File: config.mk
export PLATFORM = ihp-sg13g2
export DESIGN_NAME = cache_control_pwb
export DESIGN_NICKNAME = d
export VERILOG_FILES = /design/src/rtl/cache_control_pwb.sv
export SDC_FILE = /design/constraint.sdc
export NUM_CORES = 1
export LEC_CHECK = 0
export BUFFER_PORTS_ARGS = -buffer_cell sg13g2_buf_2
export CAP_MARGIN = 20
export CORE_AREA = 20 20 83 86
export CTS_BUF_LIST = sg13g2_buf_8
export DETAILED_ROUTE_END_ITERATION = 16
export DIE_AREA = 0 0 103 106
export GPL_TIMING_DRIVEN = 0
export MAX_ROUTING_LAYER = Metal4
export RECOVER_POWER = 50
export SLEW_MARGIN = 15
export SYNTH_ARGS = -nofsm -noshare
export SYNTH_HDL_FRONTEND = slang
export SYNTH_SLANG_ARGS = --single-unit
File: constraint.sdc
create_clock -name clk -period 1.56 [get_ports clk]
set_clock_uncertainty 0.1 [all_clocks]
set_input_delay 0.156 -clock clk [delete_from_list [all_inputs] [get_ports clk]]
set_output_delay 0.156 -clock clk [all_outputs]
set_load 0.05 [all_outputs]
File: src/rtl/cache_control_pwb.sv
// N-way cache controller FSM: CPU hit/miss handling with write-back or write-through policy,
// plus a full-cache flush sweep driven by a level request / done-pulse handshake.
module cache_control_pwb #(
    parameter int unsigned S_INDEX       = 4,
    parameter int unsigned S_WAY         = 1,
    parameter int unsigned WRITE_THROUGH = 0
) (
    input  logic               clk,
    input  logic               rst,
    input  logic               mem_read,
    input  logic               mem_write,
    output logic               mem_resp,
    input  logic               pmem_resp,
    output logic               pmem_read,
    output logic               pmem_write,
    input  logic               is_hit,
    input  logic [S_WAY-1:0]   hit_way,
    input  logic [S_WAY-1:0]   plru_way,
    input  logic               is_dirty,
    output logic [S_WAY-1:0]   way_sel,
    output logic [1:0]         addr_sel,
    output logic [S_INDEX-1:0] flush_set,
    output logic               is_allocate,
    output logic               load_data,
    output logic               load_tag,
    output logic               load_valid,
    output logic               load_dirty,
    output logic               load_plru,
    output logic               valid_in,
    output logic               dirty_in,
    input  logic               flush_req,
    output logic               flush_busy,
    output logic               flush_done
);

    localparam bit WT = (WRITE_THROUGH != 0);

    typedef enum logic [2:0] {
        IDLE,
        TAG_COMPARE,
        WRITE_BACK,
        ALLOCATE,
        WT_WRITE,
        FLUSH_CHECK,
        FLUSH_WB,
        FLUSH_DONE
    } state_t;

    state_t             state_q, state_d;
    logic [S_INDEX-1:0] flush_set_q, flush_set_d;
    logic [S_WAY-1:0]   flush_way_q, flush_way_d;
    logic [S_WAY-1:0]   wt_way_q, wt_way_d;

    logic               last_line;
    logic [S_INDEX-1:0] next_set;
    logic [S_WAY-1:0]   next_way;

    // Way is the inner index; a wrapping way carries into the set index.
    always_comb begin
        last_line = (flush_set_q == '1) && (flush_way_q == '1);
        next_way  = flush_way_q + 1'b1;
        next_set  = (flush_way_q == '1) ? flush_set_q + 1'b1 : flush_set_q;
    end

    // Outputs decode state together with same-cycle datapath inputs, since
    // TAG_COMPARE must answer in the cycle the tag result is presented.
    always_comb begin
        state_d     = state_q;
        flush_set_d = flush_set_q;
        flush_way_d = flush_way_q;
        wt_way_d    = wt_way_q;
        mem_resp    = 1'b0;
        pmem_read   = 1'b0;
        pmem_write  = 1'b0;
        way_sel     = '0;
        addr_sel    = 2'd0;
        is_allocate = 1'b0;
        load_data   = 1'b0;
        load_tag    = 1'b0;
        load_valid  = 1'b0;
        load_dirty  = 1'b0;
        load_plru   = 1'b0;
        valid_in    = 1'b0;
        dirty_in    = 1'b0;
        flush_busy  = 1'b0;
        flush_done  = 1'b0;

        unique case (state_q)
            IDLE: begin
                if (mem_read || mem_write) begin
                    state_d = TAG_COMPARE;
                end else if (flush_req) begin
                    flush_set_d = '0;
                    flush_way_d = '0;
                    state_d     = WT ? FLUSH_DONE : FLUSH_CHECK;
                end
            end

            TAG_COMPARE: begin
                way_sel = is_hit ? hit_way : plru_way;
                if (is_hit) begin
                    load_plru = 1'b1;
                    if (mem_write) begin
                        load_data  = 1'b1;
                        load_dirty = 1'b1;
                        if (WT) begin
                            dirty_in = 1'b0;
                            wt_way_d = hit_way;
                            state_d  = WT_WRITE;
                        end else begin
                            dirty_in = 1'b1;
                            mem_resp = 1'b1;
                            state_d  = IDLE;
                        end
                    end else begin
                        mem_resp = 1'b1;
                        state_d  = IDLE;
                    end
                end else if (is_dirty && !WT) begin
                    state_d = WRITE_BACK;
                end else begin
                    state_d = ALLOCATE;
                end
            end

            WRITE_BACK: begin
                pmem_write = 1'b1;
                addr_sel   = 2'd1;
                way_sel    = plru_way;
                if (pmem_resp) begin
                    state_d = ALLOCATE;
                end
            end

            ALLOCATE: begin
                pmem_read   = 1'b1;
                is_allocate = 1'b1;
                way_sel     = plru_way;
                load_data   = 1'b1;
                load_tag    = 1'b1;
                load_valid  = 1'b1;
                load_dirty  = 1'b1;
                valid_in    = 1'b1;
                dirty_in    = 1'b0;
                if (pmem_resp) begin
                    state_d = TAG_COMPARE;
                end
            end

            WT_WRITE: begin
                pmem_write = 1'b1;
                way_sel    = wt_way_q;
                if (pmem_resp) begin
                    mem_resp = 1'b1;
                    state_d  = IDLE;
                end
            end

            FLUSH_CHECK: begin
                flush_busy = 1'b1;
                addr_sel   = 2'd2;
                way_sel    = flush_way_q;
                if (is_dirty) begin
                    state_d = FLUSH_WB;
                end else begin
                    flush_set_d = next_set;
                    flush_way_d = next_way;
                    if (last_line) begin
                        state_d = FLUSH_DONE;
                    end
                end
            end

            FLUSH_WB: begin
                flush_busy = 1'b1;
                pmem_write = 1'b1;
                addr_sel   = 2'd2;
                way_sel    = flush_way_q;
                if (pmem_resp) begin
                    load_dirty  = 1'b1;
                    dirty_in    = 1'b0;
                    flush_set_d = next_set;
                    flush_way_d = next_way;
                    state_d     = last_line ? FLUSH_DONE : FLUSH_CHECK;
                end
            end

            FLUSH_DONE: begin
                flush_busy = 1'b1;
                flush_done = 1'b1;
                state_d    = IDLE;
            end

            default: begin
                state_d = IDLE;
            end
        endcase
    end

    assign flush_set = flush_set_q;

    always_ff @(posedge clk) begin
        if (rst) begin
            state_q     <= IDLE;
            flush_set_q <= '0;
            flush_way_q <= '0;
            wt_way_q    <= '0;
        end else begin
            state_q     <= state_d;
            flush_set_q <= flush_set_d;
            flush_way_q <= flush_way_d;
            wt_way_q    <= wt_way_d;
        end
    end

endmodule

# After elaboration in Yosys (flattened, before gate mapping)
# Cells that the tools add are included.
# word_totals
reg_bits	8
input_bits	10
out_inout_bits	20
elab_cells	71
# op_classes
n_addsub	2
n_eq_ne	17
muxes	39
n_reduce_logical	10
# ops
operator	n
2-to-1 mux 3 bit	8
case mux 3 bit (8 select lines)	1
2-to-1 mux 4 bit	5
2-to-1 mux 1 bit	16
inequality test 2 bit, second input constant	7
equality test 3 bit, second input constant	4
case mux 4 bit (3 select lines)	1
case mux 1 bit (3 select lines)	3
equality test 3 x 2 -> 1 bit, second input constant	2
inequality test 3 bit, second input constant	2
AND reduction 6 bit	1
OR reduction 3 bit	2
AND reduction 5 bit	1
adder 4 x 1 -> 4 bit, second input constant	1
equality test 4 bit, second input constant	1
2-to-1 mux 2 bit	2
case mux 1 bit (2 select lines)	2
case mux 2 bit (2 select lines)	1
OR reduction 2 bit	2
equality test 3 x 1 -> 1 bit, second input constant	1
logical NOT 3 bit	1
nonzero test 3 bit	1
adder 1 bit, second input constant	1
logical AND 1 bit	1
logical OR 1 bit	1

# Logic depth before layout (Yosys ltp)
# Gate-level depths: netlist of run 1.
# depth
depth_word	5
ltp_mapped	6
mapped_depth_nobuf	5

# Worst setup path before layout of run 1
# Ideal clock, no wire load.
# synth_timing
kind	register -> output
from	reg state_q[0]
to	out load_dirty
arrival_time_ns	1.695
required_time_ns	1.304
path_slack_ns	-0.391
stages_incl_launch_ff	7
path_buffers	2
cell_sequence	dfrbpq_1 -> buf_16 -> buf_1 -> nand2_1 -> nor3_1 -> and2_1 -> or2_1
# synth_via
elab_chain_len	2
word_cells_on_any_way	4
cone_classes	eq/ne: 3; mux: 1
# synth_lines
element	line_no	rtl
start, declared	49	state_t state_q, state_d;
start signal, assigned	209	state_q <= state_d;
equality test 3 bit (tied with other cells)	88	unique case (state_q)
case mux 1 bit (3 select lines) *	88	
end, declared	27	output logic load_dirty,
# Mark *: on every way between the ends. The rest lies on a longest branch, timed or not.

# Final worst setup path of run 1
# layout_timing
from	reg state_q[0]
to	out load_data
# layout_via
elab_chain_len	2
word_cells_on_any_way	3
cone_classes	eq/ne: 2; mux: 1
# layout_lines
element	line_no	rtl
equality test 3 x 2 -> 1 bit / equality test 3 x 1 -> 1 bit (equally long branches)	88	
case mux 1 bit (2 select lines) *	88	
end, declared	24	output logic load_data,
# Marked as above.

==> metrics.md, run 1 <==
| Metric | Value |
|---|---|
| FP Rows | `16` |
| Tapcells | `0` |
| NetSw | `0.000538 W` |
| Crit end category | `primary output` |
| Worst setup path class | `flip-flop to primary output` |
| Vias in the first global route | `732` |
| CTS tree | `done` |
| Routed len/inst | `19.8 um` |
| Gr ovfl total | `0` |
| Tcrit/Tclk final | `94.5%` |
| Layout area overhead | `32.9%` |
| Worst vdd ir | `3440 uV` |
| Worst-path maximum fanout | `8` |
| Synth top area share | `31.0%` |
| Initial antenna violation count | `0` |
| Synth Warn # | `1` |
| Post-CTS sizing | `0` |
| Starting density of the core | `33.5%` |
| Slew margin rel. | `87.8%` |
| Most frequent cells in the layout | `buf_2 (20), buf_1 (18), inv_1 (12)` |
| Die H | `106 um` |
| Crit-path cells | `buf_16, buf_2, buf_1, nand2_2, nor3_2, and2_2, or2_2, buf_2` |
| Yosys reg bits | `8` |
| Most frequent CP cell | `buf_2` |
| Clock share of power | `15.2%` |
| Max-fanout violation count | `0` |
| Final setup viols | `0` |
| Dpl hpwl | `2420 um` |
| Clk sinks | `8` |
| Cts hold-fix bufs | `0` |
| Total Neg Setup Slack | `0 ns` |
| Clock Tree Buf Depth | `2` |
| Vias | `773` |
| HP Class | `primary input to flip-flop` |
| Clk slew on worst S/H paths | `0.02 ns` |
| Synthesized cell area | `1260 um2` |
| Cells after Synth | `101` |
| Largest net degree at the start of global routing | `9` |
| Slowest CP cell | `dfrbpq_1` |
| Cell area power density | `762 nW/um2` |
| Synth unique cells | `27` |
| Gpl congestion | `0.604` |
| Slack of the critical path | `0.0860 ns` |
| Io pins | `30` |
| Fin. Hold Viols | `0` |
| Die area | `10,900 um2` |
| Top cell family by delay on the critical path | `buffers and inverters` |
| Ratio of cells with drive above 1 in the final layout | `24.5%` |
| Final Core Density | `44.5%` |
| WL final | `2840 um` |
| Worst-Skew Late Latency | `0.12 ns` |
| Worst-Margin Slew | `0.306 ns` |
| Remaining DRCs | `0` |
| CTS root buf | `buf_8` |
| Max Fclk | `0.678 GHz` |
| Buffers on Ports | `29` |
| Final min period | `1.47 ns` |
| Die width | `103 um` |
| First-pass detailed-route iteration total | `4` |
| Post-CTS setup buffers | `0` |
| Max-Cap Viols | `0` |
| Commonest non-fill, non-tap cell in the layout | `buf_2` |
| Status | `finished, final reports clean` |
| Worst EP arrival | `1.22 ns` |
| Sw frac | `42.0%` |
| RSZ-0062 raised after global routing | `no` |
| WP buf/inv | `4` |
| Area contributors post-synth | `dfrbpq_1 (31%), o21ai_1 (7.2%), inv_1 (5.6%)` |
| CP required | `1.30 ns` |
| Syn_area_per_cell | `12.5 um2` |
| Pre-CTS setup slack | `0.134 ns` |
| First-pass GRT wire length | `4460 um` |
| Comb pwr share | `56.8%` |
| Starting DRT DRC Count | `49` |
| Sequential share of power | `27.9%` |
| Diodes inserted | `0` |
| Fin. max-slew vios | `0` |
| Core box area | `3770 um2` |
| Nets | `155` |
| Static Leak | `139 nW` |
| Delay of the slowest critical-path stage | `0.21 ns` |
| Critical Path Start Type | `flip-flop` |
| H-tree depth | `1` |
| Register area share after synthesis | `31.0%` |
| Cell Int Power | `0.000743 W` |
| Vias/cell | `5.41` |
| TritonCTS Buffers | `3` |
| Antenna-violating nets left | `0` |
| GRT Total Usage | `5.20%` |
| Yosys top cell by area | `dfrbpq_1` |
## metrics by stage
step | cells | instance area (um2) | hold slack (ns) | power (W)
2_1_floorplan | 108 | 1330 | 0.115 | 0.000911
3_3_place_gp | 137 | 1590 | 0.215 | 0.00107
3_5_place_dp | 140 | 1610 | 0.216 | 0.00109
4_1_cts | 143 | 1690 | 0.0868 | 0.00129
5_1_grt | 143 | 1680 | 0.106 | 0.00136
6_report | 143 | 1680 | 0.0909 | 0.00128
## state kept, by name (all words and copies together) (netlist names)
register and count:
flush_set 4, flush_way_q 1, state_q 3
## path summary, 6_finish.rpt
| kind | from | to | slack [ns] | cells after the start |
|---|---|---|---|---|
| worst max-delay path | state_q[0]$_SDFFE_PP0P_ | load_data | 0.09 | 8 |
| worst min-delay path | rst | state_q[2]$_SDFFE_PP0P_ | 0.09 | 2 |
| worst max register to register | state_q[1]$_SDFFE_PP0P_ | state_q[0]$_SDFFE_PP0P_ | 0.22 | 7 |
| worst min register to register | flush_set[3]$_SDFFE_PP0P_ | flush_set[3]$_SDFFE_PP0P_ | 0.22 | 2 |
## routing by layer
layer	global-route usage [%]	share of wire [%]	vias up	routed length, um
Metal5	-	0	-	0
Metal4	0	2.4	0	69
Metal3	4.71	35	18	988
Metal2	11.1	63	327	1780
Metal1	-	-	428	-
## cell type report
cell class | instances | area, um2
clock buffer | 3 | 70.8
buffer | 9 | 114
tie | 8 | 58.1
inverter | 13 | 72.6
fill | 242 | 2090
timing repair buffer | 32 | 272
sequential | 8 | 392
multi-input combinational | 70 | 700
## cell usage after synthesis (all sizes together)
library cell	number
nand3b	3
dfrbpq	8
buf	9
nand4	3
xor2	1
nand2	8
nor2b	1
a221oi	1
o21ai	10
nand2b	2
or3	1
nand3	5
and3	2
or4	1
or2	3
a22oi	6
tiehi	1
a21o	3
inv	13
nor4	1
a21oi	7
and2	2
nor3	6
nor2	4
## cell families after synthesis
group / count (synthesis) / share of synthesized area, %
flops: 8 / 31.0
xor+xnor: 1 / 1.15
simple gates: 42 / 31.1
other cells: 1 / 0.574
buf+inv: 22 / 14.6
compound gates: 27 / 21.5
## power by group through the flow
stage          clock network [W]  registers (W)  logic (W)
2_1_floorplan                  0       0.000356   0.000555
3_3_place_gp                   0       0.000360   0.000710
3_5_place_dp                   0       0.000360   0.000727
4_1_cts                 0.000200       0.000358   0.000729
5_1_grt                 0.000208       0.000362   0.000787
6_report                0.000195       0.000358   0.000728
(Power assumes the default switching activity.)
==> run 2, diff against run 1 <==
- CELL_PAD_IN_SITES_DETAIL_PLACEMENT: not set -> 1
- CELL_PAD_IN_SITES_GLOBAL_PLACEMENT: not set -> 1
- CTS_BUF_LIST: sg13g2_buf_8 -> not set
- PLACE_DENSITY_LB_ADDON: not set -> 0.1
==> run 2 against run 1 <==
  * Final cell count up 0.70%
  * First-iteration DRC count down 55%
  * Sequential power about the same
  * Largest cell class unchanged
  * Maximum frequency up 0.21%
==> metrics.md, run 2 (same netlist as run 1, synthesis figures left out) <==
| Metric | Value |
|---|---|
| Status | `finished, final reports clean` |
| WL final | `3330 um (+17%)` |
| WP buf/inv | `4 (unchanged)` |
| Initial antenna violation count | `0 (unchanged)` |
| Comb pwr share | `63.3% (+6.5 points)` |
| Max-Cap Viols | `0 (unchanged)` |
| Multi-input logic area | `700 um2 (unchanged)` |
| Gpl congestion | `0.580 (-4.0%)` |
| Post-Place Cells | `140 (unchanged)` |
| Io pins | `30 (unchanged)` |
| Layout area overhead | `31.4%` |
| Final setup viols | `0 (unchanged)` |
| Fin area | `1660 um2 (-1.1%)` |
| CP required | `1.30 ns (about the same)` |
| Crit end category | `primary output` |
| Dpl hpwl | `2720 um (+12%)` |
| Slowest CP cell | `dfrbpq_1` |
| H-tree depth | `1 (unchanged)` |
| Slew margin rel. | `90.8% (+3.1 points)` |
| Largest net degree at the start of global routing | `9 (unchanged)` |
| Commonest non-fill, non-tap cell in the layout | `buf_2` |
| Tapcells | `0 (unchanged)` |
| HP Class | `primary input to flip-flop` |
| Core box area | `3770 um2 (unchanged)` |
| Top cell family by delay on the critical path | `simple AND/OR/NAND/NOR gates` |
| NetSw | `0.000551 W (+2.4%)` |
| Starting DRT DRC Count | `22 (-55%)` |
| Final min period | `1.47 ns (-0.00315 ns)` |
| CTS tree | `done` |
| Routed len/inst | `23.1 um (+17%)` |
| Ratio of cells with drive above 1 in the final layout | `25.7% (+1.2 points)` |
| Clk slew on worst S/H paths | `0.05 ns (+0.03 ns)` |
| CTS root buf | `buf_2` |
| Critical Path Start Type | `flip-flop` |
| Nets | `156 (+0.65%)` |
| Worst-Margin Slew | `0.230 ns (-0.0766 ns)` |
| Max FFs per register | `4 (unchanged)` |
| Worst-Skew Late Latency | `0.15 ns (+0.03 ns)` |
| Vias in the first global route | `847 (+16%)` |
| Max-fanout violation count | `0 (unchanged)` |
| Crit-path cells | `buf_16, buf_2, buf_2, nand2_2, nor3_2, and2_2, or2_2, buf_4` |
| Fin. Hold Viols | `0 (unchanged)` |
| Most frequent cells in the layout | `buf_2 (22), buf_1 (18), inv_1 (12)` |
| Pre-CTS setup slack | `0.104 ns (-0.0306 ns)` |
| Tcrit/Tclk final | `94.3% (-0.20 points)` |
| Gr ovfl total | `0 (unchanged)` |
| Antenna-violating nets left | `0 (unchanged)` |
| Slack of the critical path | `0.0891 ns (+0.00315 ns)` |
| Worst vdd ir | `5490 uV (+59%)` |
| Worst EP arrival | `1.21 ns (about the same)` |
| Worst-path maximum fanout | `8 (unchanged)` |
| Clock Tree Buf Depth | `2 (unchanged)` |
| Sequential share of power | `29.8% (+1.9 points)` |
| Delay of the slowest critical-path stage | `0.22 ns (about the same)` |
| Clk sinks | `8 (unchanged)` |
| Register Area | `394 um2 (+0.46%)` |
| Static Leak | `125 nW (-11%)` |
| Most frequent CP cell | `buf_2` |
| Remaining DRCs | `0 (unchanged)` |
| Max Fclk | `0.680 GHz (+0.21%)` |
| Total Power | `0.00120 W (-6.1%)` |
| Cell area power density | `724 nW/um2 (-5.0%)` |
| FP Rows | `16 (unchanged)` |
| Die width | `103 um (unchanged)` |
| Buffers on Ports | `29 (unchanged)` |
| TritonCTS Buffers | `3 (unchanged)` |
| Dpl cell area | `1610 um2 (unchanged)` |
| Die H | `106 um (unchanged)` |
| Clock share of power | `6.9% (-8.3 points)` |
| Vias/cell | `5.34 (-1.2%)` |
| Vias | `769 (-0.52%)` |
| Cell Int Power | `0.000652 W (-12%)` |
| Fin. max-slew vios | `0 (unchanged)` |
| Worst setup path class | `flip-flop to primary output` |
| Sw frac | `45.8% (+3.8 points)` |
| GRT Total Usage | `6.19% (+0.99 points)` |
| First-pass GRT wire length | `5260 um (+18%)` |
| First-pass detailed-route iteration total | `4 (unchanged)` |
| Starting density of the core | `33.5% (unchanged)` |
| # fillers | `299 (+24%)` |
| Die area | `10,900 um2 (unchanged)` |
| Non-Filler Instances | `144 (+0.70%)` |
| Diodes inserted | `0 (unchanged)` |
==> run 2: cell types whose count changed in the layout (fill, tap and decap cells not counted), sizes merged <==
cell / before / now
buf: 44 / 45
==> run 2: repair_timing <==
item                       4_1_cts  5_1_grt
hold endpoints to repair         0        0
hold buffers                     0        0
gates resized for setup          4        6
setup buffers                    0        1
setup endpoints to repair        7        7
pin swaps                        0        1
==> run 2: path summary, 6_finish.rpt <==
| kind | start | to | slack [ns] | depth (start not counted) |
|---|---|---|---|---|
| worst max-delay path | state_q[0]$_SDFFE_PP0P_ | load_dirty | 0.09 | 8 |
| worst min-delay path | rst | state_q[2]$_SDFFE_PP0P_ | 0.06 | 2 |
| worst max register to register | flush_way_q$_SDFFE_PP0P_ | state_q[0]$_SDFFE_PP0P_ | 0.19 | 5 |
| worst min register to register | flush_set[3]$_SDFFE_PP0P_ | flush_set[3]$_SDFFE_PP0P_ | 0.23 | 2 |
==> run 2: metrics by stage <==
stage / setup TNS (ns) / hold WS (ns) / util, %
CTS: 0 / 0.0480 / 43.8
detailed placement: 0 / 0.214 / 42.8
global route: -0.00419 / 0.0524 / 44.0
finish: 0 / 0.0600 / 44.0
global placement: 0 / 0.221 / 42.2
floorplan: 0 / 0.115 / -
==> run 2: final cells by class <==
cell class | instances | area share, %
buffer | 9 | 6.88
multi-input combinational | 70 | 42.1
clock buffer | 3 | 1.64
inverter | 13 | 4.59
tie | 8 | 3.49
timing repair buffer | 33 | 17.6
sequential | 8 | 23.7
==> run 2: routing by layer <==
metal | up-vias | global-route usage, % | routed length, um
Metal1 | 431 | - | -
Metal3 | 4 | 6.71 | 1330
Metal4 | 0 | 0 | 16
Metal2 | 334 | 11.6 | 1990
Metal5 | - | - | 0
==> run 2: power groups by stage <==
stage                     Combinational [W]  Clock (W)  Sequential, W
final                              0.000761  0.0000828       0.000359
after global routing               0.000825  0.0000950       0.000361
after CTS                          0.000755  0.0000879       0.000356
after detailed placement           0.000741          0       0.000360
after global placement             0.000720          0       0.000360
after floorplan                    0.000555          0       0.000356
==> run 3, diff against run 2 <==
- CORE_AREA: 20 20 83 86 -> 22 22 85 88
- DIE_AREA: 0 0 103 106 -> 0 0 107 110
==> run 3 against run 2 <==
  * Non-clock buffer count is 1 lower
  * Register-to-register slack hardly changed
  * Maximum frequency is 1.8% higher
  * Sequential cell count stayed put
  * Die area is 7.8% higher
  * First-iteration DRC count grew to 3.3 times the previous value
  * Total power is 1.3% lower
  * Critical path depth stayed put
  * Largest cell class unchanged
==> metrics.md, run 3 (same netlist as run 1, synthesis figures left out) <==
| Metric | Value |
|---|---|
| Routed len/inst | `22.5 um (-2.6%)` |
| Die width | `107 um (+3.9%)` |
| Tcrit/Tclk final | `92.7% (-1.6 points)` |
| Crit end category | `primary output` |
| Final min period | `1.45 ns (-0.0255 ns)` |
| Remaining DRCs | `0 (unchanged)` |
| Status | `finished, final reports clean` |
| NetSw | `0.000537 W (-2.5%)` |
| Cts hold-fix bufs | `0 (unchanged)` |
| CTS root buf | `buf_2` |
| RSZ-0062 raised after global routing | `no` |
| Worst-Margin Slew | `0.309 ns (+0.0790 ns)` |
| WL final | `3220 um (-3.3%)` |
| Worst vdd ir | `4860 uV (-11%)` |
| Clk sinks | `8 (unchanged)` |
| Gpl congestion | `0.640 (+10%)` |
| GRT Total Usage | `5.67% (-0.51 points)` |
| Fin. Hold Viols | `0 (unchanged)` |
| Layout area overhead | `30.8%` |
| Cell area power density | `717 nW/um2 (-0.92%)` |
| Vias/cell | `5.36 (+0.44%)` |
| Comb pwr share | `63.2% (about the same)` |
| Static Leak | `142 nW (+14%)` |
| Max-fanout violation count | `0 (unchanged)` |
| Slew margin rel. | `87.7% (-3.2 points)` |
| Initial antenna violation count | `0 (unchanged)` |
| Vias | `767 (-0.26%)` |
| Buffers on Ports | `29 (unchanged)` |
| H-tree depth | `1 (unchanged)` |
| First-pass GRT wire length | `5280 um (+0.40%)` |
| Worst-Skew Late Latency | `0.15 ns (about the same)` |
| Commonest non-fill, non-tap cell in the layout | `buf_2` |
| HP Class | `primary input to flip-flop` |
| Worst setup path class | `flip-flop to primary output` |
| Starting DRT DRC Count | `73 (+230%)` |
| Clock share of power | `6.7% (-0.2 points)` |
| Max Fclk | `0.692 GHz (+1.8%)` |
| CTS tree | `done` |
| Reg2reg end | `state_q[0]$_SDFFE_PP0P_` |
| Max FFs per register | `4 (unchanged)` |
| Core box area | `4040 um2 (+7.1%)` |
| CP required | `1.30 ns (about the same)` |
| Crit. Startpoint | `state_q[1]$_SDFFE_PP0P_` |
| Largest net degree at the start of global routing | `9 (unchanged)` |
| Vias in the first global route | `863 (+1.9%)` |
| Dpl cell area | `1610 um2 (unchanged)` |
| First-pass detailed-route iteration total | `4 (unchanged)` |
| Gr ovfl total | `0 (unchanged)` |
| Nets | `155 (-0.64%)` |
| Fin. max-slew vios | `0 (unchanged)` |
| Dpl hpwl | `2750 um (+1.0%)` |
| Worst R2R Setup Slack | `0.19 ns (about the same)` |
| Tapcells | `0 (unchanged)` |
| Io pins | `30 (unchanged)` |
| Die H | `110 um (+3.8%)` |
| Most frequent cells in the layout | `buf_2 (23), buf_1 (16), inv_1 (12)` |
| Fin area | `1650 um2 (-0.44%)` |
| Clock Tree Buf Depth | `2 (unchanged)` |
| Total Neg Setup Slack | `0 ns (unchanged)` |
| Final setup viols | `0 (unchanged)` |
| Worst-path maximum fanout | `8 (unchanged)` |
| Antenna-violating nets left | `0 (unchanged)` |
| Critical Path Start Type | `flip-flop` |
| TritonCTS Buffers | `3 (unchanged)` |
| FP Rows | `17 (+1)` |
| Ratio of cells with drive above 1 in the final layout | `25.9% (+0.18 points)` |
| Diodes inserted | `0 (unchanged)` |
| Worst EP arrival | `1.19 ns (-0.02 ns)` |
| Max-Cap Viols | `0 (unchanged)` |
| Worst setup path end | `way_sel` |
| Sequential share of power | `30.1% (+0.3 points)` |
| Starting density of the core | `31.3% (-2.2 points)` |
| R2r worst-path depth | `7 (+2)` |
| Sw frac | `45.3% (-0.53 points)` |
| Clk slew on worst S/H paths | `0.05 ns (about the same)` |
| Reg2reg start | `state_q[1]$_SDFFE_PP0P_` |
| Die area | `11,800 um2 (+7.8%)` |
| Cell Int Power | `0.000650 W (-0.39%)` |
-- run 3: worst max-delay path, cell delays in order (launching register included) --
cell      delay [ns]
dfrbpq_1        0.23
buf_2           0.11
buf_2           0.13
inv_4           0.06
nand3_1         0.08
o21ai_1         0.06
a22oi_1         0.09
o21ai_1         0.12
buf_4           0.16
-- run 3: repair_timing --
action                                  4_1_cts  5_1_grt
setup buffers                                 0        0
endpoints found under the setup margin        7        4
resized for setup                             5        4
-- run 3: power by group through the flow --
stage | sequential [W] | combinational, W | clock, W
finish | 0.000357 | 0.000750 | 0.0000794
global route | 0.000360 | 0.000824 | 0.0000907
CTS | 0.000358 | 0.000759 | 0.0000837
detailed placement | 0.000362 | 0.000741 | 0
global placement | 0.000361 | 0.000724 | 0
floorplan | 0.000356 | 0.000555 | 0
-- run 3: stage by stage --
step | hold WS (ns) | worst slack [ns] | instances | power (W) | util, %
6_report | 0.0511 | 0.115 | 143 | 0.00119 | 41.0
5_1_grt | 0.0498 | 0.0151 | 143 | 0.00127 | 41.0
4_1_cts | 0.0514 | 0.00795 | 143 | 0.00120 | 41.0
3_5_place_dp | 0.218 | 0.111 | 140 | 0.00110 | 40.0
3_3_place_gp | 0.210 | 0.213 | 137 | 0.00108 | 39.4
2_1_floorplan | 0.115 | 0.0274 | 108 | 0.000911 | -
-- run 3: layout make-up --
class                           instances  area [um2]
Fill cell                             323        2390
Inverter                               13        76.2
Buffer                                  9         116
Sequential cell                         8         392
Multi-Input combinational cell         70         700
Clock buffer                            3        27.2
Tie cell                                8        58.1
Timing Repair Buffer                   32         285
-- run 3: metal layers --
metal	wire [um]	global-route usage, %	share of wire [%]
Metal5	0	-	0
Metal4	10	0	0.31
Metal3	1340	6.31	42
Metal2	1870	10.5	58
-- run 3: worst min path at each step --
| stage | from | end | slack, ns | depth (start not counted) |
|---|---|---|---|---|
| 5_1_grt | rst | state_q[0]$_SDFFE_PP0P_ | 0.05 | 2 |
| 4_1_cts | rst | state_q[2]$_SDFFE_PP0P_ | 0.05 | 2 |
| 3_5_place_dp | rst | state_q[2]$_SDFFE_PP0P_ | 0.22 | 2 |
| 3_3_place_gp | rst | state_q[2]$_SDFFE_PP0P_ | 0.21 | 2 |
| 2_1_floorplan | rst | state_q[0]$_SDFFE_PP0P_ | 0.11 | 1 |
| 6_report | rst | state_q[2]$_SDFFE_PP0P_ | 0.05 | 2 |
